<file path="src/rtl/spi_slave_pkg.sv">
`default_nettype none
// ============================================================================
// Module      : spi_slave_pkg
// Description : Shared constants for the SPI mode-0 slave: FSM state
//               encodings and default frame / synchronizer sizes.
// Revision    : 1.0 - initial release
// ============================================================================
package spi_slave_pkg;

    localparam int c_data_width_def  = 8;
    localparam int c_sync_stages_def = 2;

    localparam int                   c_state_w   = 1;
    localparam logic [c_state_w-1:0] c_st_idle   = 1'b0;
    localparam logic [c_state_w-1:0] c_st_active = 1'b1;

endpackage
`default_nettype wire

</file>
<file path="src/rtl/spi_pin_sync.sv">
`default_nettype none
// ============================================================================
// Module      : spi_pin_sync
// Description : Multi-flop synchronizer for one asynchronous pin, with
//               rise/fall pulses derived from the last two synchronized
//               samples.
// Revision    : 1.0 - initial release
// ============================================================================
module spi_pin_sync #(
    parameter int SYNC_STAGES = 2
) (
    input  logic clk,
    input  logic reset,
    input  logic i_pin,
    output logic o_sync,
    output logic o_rise,
    output logic o_fall
);

    logic [SYNC_STAGES-1:0] r_sync;
    logic                   r_prev;

    // Shift the pin through the synchronizer chain and keep one older sample
    // for edge detection; everything clears to 0 so a low pin held through
    // reset never looks like a falling edge.
    always_ff @(posedge clk) begin
        if (reset) begin
            r_sync <= '0;
            r_prev <= 1'b0;
        end else begin
            r_sync <= {r_sync[SYNC_STAGES-2:0], i_pin};
            r_prev <= r_sync[SYNC_STAGES-1];
        end
    end

    assign o_sync = r_sync[SYNC_STAGES-1];
    assign o_rise =  r_sync[SYNC_STAGES-1] & ~r_prev;
    assign o_fall = ~r_sync[SYNC_STAGES-1] &  r_prev;

endmodule
`default_nettype wire

</file>
<file path="src/rtl/spi_slave.sv">
`default_nettype none
// ============================================================================
// Module      : spi_slave
// Description : SPI mode-0 (CPOL=0, CPHA=0) MSB-first slave, oversampled by
//               the system clock. Single transmit holding register and a
//               single receive data register with valid/ready handshakes,
//               sticky overrun / underrun flags and a per-byte irq pulse.
// Revision    : 1.0 - initial release
// ============================================================================
module spi_slave
    import spi_slave_pkg::*;
#(
    parameter int SYNC_STAGES = c_sync_stages_def,
    parameter int DATA_WIDTH  = c_data_width_def
) (
    input  logic                  clk,
    input  logic                  reset,
    input  logic                  sclk,
    input  logic                  cs,
    input  logic                  mosi,
    output logic                  miso,
    output logic                  miso_oe,
    input  logic [DATA_WIDTH-1:0] tx_data,
    input  logic                  tx_valid,
    output logic                  tx_ready,
    output logic [DATA_WIDTH-1:0] rx_data,
    output logic                  rx_valid,
    input  logic                  rx_ready,
    output logic                  busy,
    output logic                  irq,
    output logic                  overrun,
    output logic                  tx_underrun,
    input  logic                  clr_flags
);

    localparam int                 c_cnt_w = $clog2(DATA_WIDTH);
    localparam logic [c_cnt_w-1:0] c_last  = c_cnt_w'(DATA_WIDTH - 1);

    // ------------------------------------------------------------------
    // Pin synchronization
    // ------------------------------------------------------------------
    logic w_sclk_sync, w_sclk_rise, w_sclk_fall;
    logic w_cs_sync,   w_cs_rise,   w_cs_fall;
    logic w_unused;

    spi_pin_sync #(.SYNC_STAGES(SYNC_STAGES)) u_sync_sclk (
        .clk    (clk),
        .reset  (reset),
        .i_pin  (sclk),
        .o_sync (w_sclk_sync),
        .o_rise (w_sclk_rise),
        .o_fall (w_sclk_fall)
    );

    spi_pin_sync #(.SYNC_STAGES(SYNC_STAGES)) u_sync_cs (
        .clk    (clk),
        .reset  (reset),
        .i_pin  (cs),
        .o_sync (w_cs_sync),
        .o_rise (w_cs_rise),
        .o_fall (w_cs_fall)
    );

    // The sclk level and the cs rise pulse have no consumer; cs high is
    // acted on as a level so a deselect is never missed.
    assign w_unused = w_sclk_sync ^ w_cs_rise;

    logic [SYNC_STAGES-1:0] r_mosi_sync;
    logic                   w_mosi_s;

    // mosi only needs the same delay as sclk so data and edge stay aligned
    always_ff @(posedge clk) begin
        if (reset) begin
            r_mosi_sync <= '0;
        end else begin
            r_mosi_sync <= {r_mosi_sync[SYNC_STAGES-2:0], mosi};
        end
    end

    assign w_mosi_s = r_mosi_sync[SYNC_STAGES-1];

    // ------------------------------------------------------------------
    // Registers
    // ------------------------------------------------------------------
    logic [c_state_w-1:0]  r_state;
    logic [c_cnt_w-1:0]    r_bit_cnt;
    logic                  r_byte_done;
    logic [DATA_WIDTH-1:0] r_tx_shift;
    logic [DATA_WIDTH-1:0] r_tx_hold;
    logic                  r_tx_full;
    logic [DATA_WIDTH-1:0] r_rx_shift;
    logic [DATA_WIDTH-1:0] r_rx_data;
    logic                  r_rx_valid;
    logic                  r_irq;
    logic                  r_overrun;
    logic                  r_tx_underrun;

    // ------------------------------------------------------------------
    // Event decode
    // ------------------------------------------------------------------
    logic                  w_active;
    logic                  w_frame_start;
    logic                  w_in_frame;
    logic                  w_rise_act;
    logic                  w_fall_act;
    logic                  w_load;
    logic                  w_shift;
    logic                  w_byte_end;
    logic                  w_rx_take;
    logic                  w_accept;
    logic [DATA_WIDTH-1:0] w_rx_byte;

    assign w_active      = (r_state == c_st_active);
    assign w_frame_start = ~w_active & w_cs_fall;
    assign w_in_frame    = w_active & ~w_cs_sync;
    assign w_rise_act    = w_in_frame & w_sclk_rise;
    assign w_fall_act    = w_in_frame & w_sclk_fall;
    // The first falling edge after a completed byte reloads instead of shifting
    assign w_load        = w_frame_start | (w_fall_act & r_byte_done);
    assign w_shift       = w_fall_act & ~r_byte_done;
    assign w_byte_end    = w_rise_act & (r_bit_cnt == c_last);
    assign w_rx_take     = w_byte_end & ~r_rx_valid;
    assign w_accept      = tx_valid & ~r_tx_full;
    assign w_rx_byte     = {r_rx_shift[DATA_WIDTH-2:0], w_mosi_s};

    // Frame FSM, bit counter and "byte just completed" marker
    always_ff @(posedge clk) begin
        if (reset) begin
            r_state     <= c_st_idle;
            r_bit_cnt   <= '0;
            r_byte_done <= 1'b0;
        end else begin
            case (r_state)
                c_st_idle: begin
                    if (w_cs_fall) begin
                        r_state     <= c_st_active;
                        r_bit_cnt   <= '0;
                        r_byte_done <= 1'b0;
                    end
                end
                c_st_active: begin
                    if (w_cs_sync) begin
                        r_state     <= c_st_idle;
                        r_bit_cnt   <= '0;
                        r_byte_done <= 1'b0;
                    end else if (w_sclk_rise) begin
                        if (r_bit_cnt == c_last) begin
                            r_bit_cnt   <= '0;
                            r_byte_done <= 1'b1;
                        end else begin
                            r_bit_cnt <= r_bit_cnt + 1'b1;
                        end
                    end else if (w_sclk_fall) begin
                        r_byte_done <= 1'b0;
                    end
                end
                default: begin
                    r_state <= c_st_idle;
                end
            endcase
        end
    end

    // Transmit holding register and shift register; an accept in the same
    // cycle as a load refills the holding register after the load takes it
    always_ff @(posedge clk) begin
        if (reset) begin
            r_tx_shift <= '0;
            r_tx_hold  <= '0;
            r_tx_full  <= 1'b0;
        end else begin
            if (w_load) begin
                r_tx_shift <= r_tx_full ? r_tx_hold : '0;
            end else if (w_shift) begin
                r_tx_shift <= {r_tx_shift[DATA_WIDTH-2:0], 1'b0};
            end
            if (w_accept) begin
                r_tx_hold <= tx_data;
                r_tx_full <= 1'b1;
            end else if (w_load) begin
                r_tx_full <= 1'b0;
            end
        end
    end

    // Receive shift register, data register handshake and irq pulse
    always_ff @(posedge clk) begin
        if (reset) begin
            r_rx_shift <= '0;
            r_rx_data  <= '0;
            r_rx_valid <= 1'b0;
            r_irq      <= 1'b0;
        end else begin
            r_irq <= w_rx_take;
            if (w_rise_act) begin
                r_rx_shift <= w_rx_byte;
            end
            if (w_rx_take) begin
                r_rx_data  <= w_rx_byte;
                r_rx_valid <= 1'b1;
            end else if (r_rx_valid & rx_ready) begin
                r_rx_valid <= 1'b0;
            end
        end
    end

    // Sticky error flags; a set in the same cycle as clr_flags wins
    always_ff @(posedge clk) begin
        if (reset) begin
            r_overrun     <= 1'b0;
            r_tx_underrun <= 1'b0;
        end else begin
            r_overrun     <= (r_overrun     & ~clr_flags) | (w_byte_end & r_rx_valid);
            r_tx_underrun <= (r_tx_underrun & ~clr_flags) | (w_load & ~r_tx_full);
        end
    end

    // ------------------------------------------------------------------
    // Outputs
    // ------------------------------------------------------------------
    assign busy        = w_active;
    assign miso_oe     = w_active;
    assign miso        = w_active & r_tx_shift[DATA_WIDTH-1];
    assign tx_ready    = ~r_tx_full;
    assign rx_data     = r_rx_data;
    assign rx_valid    = r_rx_valid;
    assign irq         = r_irq;
    assign overrun     = r_overrun;
    assign tx_underrun = r_tx_underrun;

endmodule
`default_nettype wire

</file>
<file path="config.mk">
export PLATFORM = asap7
export DESIGN_NAME = spi_slave
export DESIGN_NICKNAME = d
export VERILOG_FILES = /design/src/rtl/spi_slave_pkg.sv /design/src/rtl/spi_pin_sync.sv /design/src/rtl/spi_slave.sv
export SDC_FILE = /design/constraint.sdc
export NUM_CORES = 1
export LEC_CHECK = 0
export BUFFER_PORTS_ARGS = -buffer_cell BUFx2_ASAP7_75t_R
export CAP_MARGIN = 20
export CORE_ASPECT_RATIO = 0.9
export CORE_UTILIZATION = 55
export CORNER = TC
export CTS_CLUSTER_SIZE = 8
export DETAILED_ROUTE_END_ITERATION = 7
export PLACE_DENSITY = 0.86
export SYNTH_ARGS = -nofsm -noshare
export SYNTH_HDL_FRONTEND = slang
export SYNTH_SLANG_ARGS = --single-unit
</file>
<file path="constraint.sdc">
# times in ps, capacitances in fF
create_clock -name clk -period 500 [get_ports clk]
set_input_delay 25 -clock clk [delete_from_list [all_inputs] [get_ports clk]]
set_output_delay 25 -clock clk [all_outputs]
set_load 10 [all_outputs]
</file>
==> flow_metrics.env, run 1 <==
export IMPL_end_kind="flip-flop"
export IMPL_rsz0062_at_grt="false"
export IMPL_numCtsBuffers=5
export IMPL_dp_cells=279
export IMPL_placed_cell_area_sq_um=31.8
export IMPL_place_congestion=0.524
export IMPL_skew_ps=7.51
export IMPL_synth_top_cell_area_share=0.490
export IMPL_ys_seq_elements=49
export IMPL_cts_resized=0
export IMPL_start_kind="flip-flop"
export IMPL_path_class="reg2reg"
export IMPL_cts_max_path_buffers=2
export IMPL_die_w_um=9.68
export IMPL_cts_clk_slew_worst_paths_ps=48
export IMPL_synthXorXnorAreaFrac=0.00550
export IMPL_drt_vias_per_instance=6.27
export IMPL_run_status="finished, final reports clean"
export IMPL_port_buffers=31
export IMPL_num_vias=1913
export IMPL_hpwl_um=307
export IMPL_synth_area_sq_um=29.2
export IMPL_drv_slew=0
export IMPL_synth_area_leaders="DFFHQNx1 49%, OA211x2 10%, NAND2x1 7.5%, AOI21x1 4.4%, INVx1 4.4%"
export IMPL_seq_area_sq_um=14.3
export IMPL_hold_viol=0
export IMPL_fin_nets=270
export IMPL_drc_errors=0
export IMPL_dieArea_sq_um=86.2
export IMPL_grt_max_degree=32
export IMPL_io_pins=32
export IMPL_overflow=0
export IMPL_synth_comb_area_leader="compound AO/OA/AOI/OAI gates"
export IMPL_min_to="overrun$_SDFF_PP0_"
export IMPL_seq_area_frac_synth=0.490
export IMPL_path_max_fanout=12
export IMPL_initial_utilization=0.567
export IMPL_dieHeight_um=8.91
export IMPL_r2r_cells=5
export IMPL_ys_types=25
export IMPL_drv_cap=0
export IMPL_insertion_delay_ps=59
export IMPL_final_area_sq_um=34.4
export IMPL_diodes=0
export IMPL_max_freq_mhz=3260
export IMPL_cts_root_buf="BUFx2"
export IMPL_global_route_usage_total=0.0679
export IMPL_final_layout_size_suffix_gt1_frac=0.424
export IMPL_ys_flop_type="DFFHQNx1"
export IMPL_postCtsSetupRepairBufs=0
export IMPL_worstReg2RegStart="u_sync_cs.r_sync[1]$_SDFF_PP0_"
export IMPL_tightestPinTransition_ps=175
export IMPL_yosysMostFrequentCell="DFFHQNx1"
export IMPL_fin_crit_ps=307
export IMPL_reg2reg_to="rx_data[4]$_SDFFE_PP0P_"
export IMPL_holdPathStages=4
export IMPL_r2r_slack_ps=193
export IMPL_synthSimpleGateAreaFrac=0.158
export IMPL_fin_tns_setup_ps=0
export IMPL_fillCellCount=247
export IMPL_yosys_area_top_type="DFFHQNx1"
export IMPL_area_growth_pct=17.9
export IMPL_fin_crit_sh=0.613
export IMPL_syn_avg_cell_area_sq_um=0.139
export IMPL_relSlewSlack=0.453
export IMPL_crit_arrival_ps=354
export IMPL_grt_pass1_vias=1780
export IMPL_drt_wl_total_um=450
export IMPL_synthAdderAreaFrac=0
export IMPL_p_leak_nw=31.1
export IMPL_synthCells=210
export IMPL_synth_compound_area_frac=0.265
export IMPL_ir_worst_vdd_v=0.00170
export IMPL_yosys_warnings=1
export IMPL_required_ps=547
export IMPL_hold_path_class="in2reg"
export IMPL_drt_pass1_iter_count=4
export IMPL_num_rows=25
export IMPL_grt_pass1_wl_um=737
export IMPL_ctsHoldBuffers=18
export IMPL_drtIter0Drc=35
export IMPL_cts_sinks=49
export IMPL_core_sq_um=51.4
export IMPL_synthArstFlopShare=0
export IMPL_synthesis_nets=226
export IMPL_drtAntennaViolNets=0
export IMPL_cts_tree="built"
export IMPL_fin_cells=305
export IMPL_powerDensity_mw_per_mm2=6230
export IMPL_synth_common_cells="49 x DFFHQNx1, 29 x INVx1, 26 x OA211x2"
export IMPL_min_delay_start="clr_flags"
export IMPL_h_tree_depth=2
export IMPL_setup_viol=0
export IMPL_wl_per_cell_um=1.48
export IMPL_multi_input_area_sq_um=12.5
report_power, final:
part           switching, W  internal (W)  leakage, nW   total, W
Combinational    0.00000881    0.00000892         19.0  0.0000178
Clock             0.0000398     0.0000352         1.34  0.0000751
Sequential       0.00000291      0.000119         10.9   0.000121
Total             0.0000515      0.000163         31.1   0.000214
routing by layer:
metal	GRT usage	vias up	wire [um]
M2	0.148	1001	179
M5	0.0262	0	18
M4	0.0279	29	35
M7	0	-	0
M6	0	0	0
M1	-	791	-
M3	0.130	92	217
final cells by class:
class / count / area share
clock inverters: 1 / 0.00933
multi-input cells: 119 / 0.362
inverters: 30 / 0.0398
flip-flops and latches: 49 / 0.415
clock buffers: 7 / 0.0267
well taps: 50 / 0.0424
repair buffers: 49 / 0.104
worst max path at each step:
stage | from | endpoint | cells after the start
2_1_floorplan | r_tx_full$_SDFFE_PP0P_ | r_tx_hold[0]$_SDFFE_PP0P_ | 4
3_3_place_gp | u_sync_cs.r_sync[1]$_SDFF_PP0_ | rx_data[4]$_SDFFE_PP0P_ | 5
3_5_place_dp | u_sync_cs.r_sync[1]$_SDFF_PP0_ | rx_data[4]$_SDFFE_PP0P_ | 5
4_1_cts | u_sync_cs.r_sync[1]$_SDFF_PP0_ | rx_data[4]$_SDFFE_PP0P_ | 5
5_1_grt | u_sync_cs.r_sync[1]$_SDFF_PP0_ | rx_data[6]$_SDFFE_PP0P_ | 5
6_report | u_sync_cs.r_sync[1]$_SDFF_PP0_ | rx_data[4]$_SDFFE_PP0P_ | 5
placed cells by master (no fill, tap or decap), types with 7 or more instances in the layout:
cell type / n
INVx1: 29
OA21x2: 7
AO21x1: 10
BUFx2: 54
NAND2x1: 25
NOR2x1: 8
OA211x2: 26
AOI21x1: 11
DFFHQNx1: 49
cells by family (layout without fill, tap and decap cells):
| group | count (synthesis) | after routing |
|---|---|---|
| AOI/OAI and AO/OA | 66 | 66 |
| buffers and inverters | 42 | 87 |
| DFF | 49 | 49 |
| and+or+nand+nor | 52 | 52 |
| xor gates and xnor gates | 1 | 1 |
sequential cells by signal, indices dropped and copies added (netlist names), 2 cells and up:
register / cells
r_bit_cnt: 3
r_mosi_sync: 2
r_rx_shift: 7
r_tx_hold: 8
r_tx_shift: 8
rx_data: 8
u_sync_cs.r_sync: 2
u_sync_sclk.r_sync: 2
stage by stage:
step                utilization  total power [W]  hold slack, ps  setup slack (ps)
CTS                       0.669         0.000214            3.19               195
global placement          0.620         0.000142            47.7               205
detailed placement        0.620         0.000142            47.7               199
global route              0.669         0.000219            1.23               184
finish                    0.669         0.000214            4.71               193
floorplan                     -         0.000139            31.0               240
worst max-delay path, cell delays in order (launching register included):
cell      delay [ps]
DFFHQNx1         101
INVx1             24
OR4x1             51
OR3x1             66
NAND2x1           22
OA211x2           29
Power figures use the tool's default switching activity.
==> run 2: changes to the inputs <==
--- a/config.mk
+++ b/config.mk
@@ -5,6 +5,7 @@
 export SDC_FILE = /design/constraint.sdc
 export NUM_CORES = 1
 export LEC_CHECK = 0
+export ABC_AREA = 1
 export BUFFER_PORTS_ARGS = -buffer_cell BUFx2_ASAP7_75t_R
 export CAP_MARGIN = 20
 export CORE_ASPECT_RATIO = 0.9
@@ -12,7 +13,7 @@
 export CORNER = TC
 export CTS_CLUSTER_SIZE = 8
 export DETAILED_ROUTE_END_ITERATION = 7
-export PLACE_DENSITY = 0.86
+export PLACE_DENSITY = 0.85
 export SYNTH_ARGS = -nofsm -noshare
 export SYNTH_HDL_FRONTEND = slang
 export SYNTH_SLANG_ARGS = --single-unit
==> constraint.sdc (replaced) <==
# times in ps, capacitances in fF
create_clock -name clk -period 310 [get_ports clk]
set_input_delay 15.5 -clock clk [delete_from_list [all_inputs] [get_ports clk]]
set_output_delay 15.5 -clock clk [all_outputs]
set_load 10 [all_outputs]
==> run 2 against run 1 <==
  * Critical path depth grew 1
  * Utilization increased by 0.25 points
  * Largest power group unchanged
  * First-iteration DRC count increased by 20%
  * Largest cell class is now multi-input gates
  * Critical path type unchanged
==> flow_metrics.env, run 2 <==
export IMPL_crit_chain="INVx4, NOR2x2, NAND2x2, OAI21x1, NOR2x1, NOR3x1"
export IMPL_layout_commonest_cell="BUFx2"
export IMPL_h_tree_depth=2
export IMPL_path_max_fanout=9
export IMPL_dieHeight_um=9.57
export IMPL_num_vias=2288
export IMPL_cts_resized=0
export IMPL_port_buffers=31
export IMPL_fin_tns_setup_ps=0
export IMPL_worst_path_buf_inv=1
export IMPL_powerDensity_mw_per_mm2=7780
export IMPL_drtIter0Drc=42
export IMPL_required_ps=352
export IMPL_drv_cap=0
export IMPL_synth_area_leaders="DFFHQNx1 41%, NOR2x1 8.2%, OAI21x1 8.0%, AOI21x1 7.3%, OA21x2 5.8%"
export IMPL_area_growth_pct=17.0
export IMPL_fin_crit_ps=267
export IMPL_relSlewSlack=0.547
export IMPL_fillCellCount=317
export IMPL_path_class="reg2reg"
export IMPL_insertion_delay_ps=57
export IMPL_skew_ps=6.08
export IMPL_hold_path_class="in2reg"
export IMPL_start_kind="flip-flop"
export IMPL_p_leak_nw=36.4
export IMPL_synth_area_sq_um=35.0
export IMPL_utilization=0.672
export IMPL_ys_seq_elements=49
export IMPL_final_layout_size_suffix_gt1_frac=0.362
export IMPL_cts_max_path_buffers=2
export IMPL_place_congestion=0.510
export IMPL_crit_family="simple AND/OR/NAND/NOR gates"
export IMPL_synth_common_cells="49 x DFFHQNx1, 37 x INVx1, 33 x NOR2x1"
export IMPL_ys_flop_type="DFFHQNx1"
export IMPL_drv_slew=0
export IMPL_io_pins=32
export IMPL_cts_clk_slew_worst_paths_ps=44
export IMPL_setup_viol=0
export IMPL_tightestPinTransition_ps=145
export IMPL_yosysMostFrequentCell="DFFHQNx1"
export IMPL_synthesis_nets=280
export IMPL_ys_types=22
export IMPL_multi_input_area_sq_um=18.0
export IMPL_seq_area_sq_um=14.3
export IMPL_fin_nets=339
export IMPL_grt_max_degree=19
export IMPL_syn_avg_cell_area_sq_um=0.133
export IMPL_drt_pass1_iter_count=3
export IMPL_initial_utilization=0.574
export IMPL_drtAntennaViolNets=0
export IMPL_drt_wl_total_um=541
export IMPL_final_cell_mix="65 x BUFx2, 49 x DFFHQNx1, 37 x INVx1"
export IMPL_global_route_usage_total=0.0711
export IMPL_core_sq_um=61.0
export IMPL_yosys_area_top_type="DFFHQNx1"
export IMPL_seq_area_frac_synth=0.408
export IMPL_numCtsBuffers=5
export IMPL_max_freq_mhz=3740
export IMPL_cts_root_buf="BUFx2"
export IMPL_slowest_stage="DFFHQNx1"
export IMPL_die_w_um=10.4
export IMPL_fin_crit_sh=0.862
export IMPL_critPathMaxStageDelay_ps=87
export IMPL_ir_worst_vdd_v=0.00261
export IMPL_drt_vias_per_instance=6.07
export IMPL_synthCells=264
export IMPL_hpwl_um=384
export IMPL_wl_per_cell_um=1.44
export IMPL_num_rows=27
export IMPL_end_kind="flip-flop"
export IMPL_grt_pass1_vias=2153
export IMPL_overflow=0
export IMPL_synthArstFlopShare=0
export IMPL_crit_arrival_ps=309
export IMPL_drc_errors=0
export IMPL_dieArea_sq_um=99.7
export IMPL_run_status="finished, final reports clean"
export IMPL_synth_top_cell_area_share=0.408
export IMPL_rsz0062_at_grt="false"
export IMPL_diodes=0
export IMPL_cts_tree="built"
export IMPL_hold_viol=0
export IMPL_grt_pass1_wl_um=929
export IMPL_yosys_warnings=1
export IMPL_cts_sinks=49
==> run 2: kinds of logic (layout without fill, tap and decap cells) <==
| family | Yosys count | count (layout) | synth area share |
|---|---|---|---|
| buf+inv | 51 | 110 | 0.0778 |
| compound gates | 75 | 75 | 0.241 |
| simple gates | 88 | 88 | 0.269 |
| xor+xnor | 1 | 1 | 0.00458 |
| flops | 49 | 49 | 0.408 |
==> run 2: final timing paths <==
check                                   start                               end  slack (ps)  cells after the start
min reg2reg  u_sync_sclk.r_sync[0]$_SDFF_PP0_  u_sync_sclk.r_sync[1]$_SDFF_PP0_          48                      1
min                                     reset           rx_data[0]$_SDFFE_PP0P_           2                      3
max            u_sync_cs.r_sync[1]$_SDFF_PP0_        r_tx_shift[3]$_SDFFE_PP0P_          43                      6
max reg2reg    u_sync_cs.r_sync[1]$_SDFF_PP0_        r_tx_shift[3]$_SDFFE_PP0P_          43                      6
==> run 2: what timing repair did <==
action                    4_1_cts  5_1_grt
hold endpoints to repair       14        2
hold buffers                   26        2
setup buffers                   0        0
==> run 2: through the flow <==
| stage | power (W) | cells | hold WS (ps) | setup WS [ps] | instance area (sq um) |
|---|---|---|---|---|---|
| 2_1_floorplan | 0.000234 | 264 | 22.6 | 53.9 | 35.0 |
| 3_3_place_gp | 0.000240 | 342 | 39.4 | 53.7 | 38.4 |
| 3_5_place_dp | 0.000240 | 342 | 39.5 | 47.1 | 38.4 |
| 4_1_cts | 0.000319 | 375 | 1.94 | 43.3 | 40.8 |
| 5_1_grt | 0.000327 | 377 | 1.31 | 32.6 | 41.0 |
| 6_report | 0.000319 | 377 | 2.30 | 42.7 | 41.0 |
==> run 2: routing by layer <==
layer,routed length (um),vias up,global-route usage
M3,264,89,0.139
M7,0,-,0
M4,31,19,0.0206
M5,20,0,0.0266
M1,-,957,-
M2,225,1223,0.159
M6,0,0,0
==> run 2: power breakdown <==
group	switching [W]	internal, W	total (W)
combinational	0.0000235	0.0000180	0.0000415
sequential	0.00000479	0.000192	0.000197
clock	0.0000591	0.0000219	0.0000810
total	0.0000874	0.000232	0.000319
==> run 2: cell type report <==
class | count | area share
Clock buffer | 6 | 0.0107
Clock inverter | 1 | 0.00249
Inverter | 40 | 0.0452
Multi-Input combinational cell | 164 | 0.440
Sequential cell | 49 | 0.349
Tap cell | 54 | 0.0384
Timing Repair Buffer | 63 | 0.115
==> run 2: tightest hold or removal path, delay by kind of cell <==
kind | cells | cell delay, ps
buffers and inverters | 2 | 49
AO/OA/AOI/OAI | 1 | 14
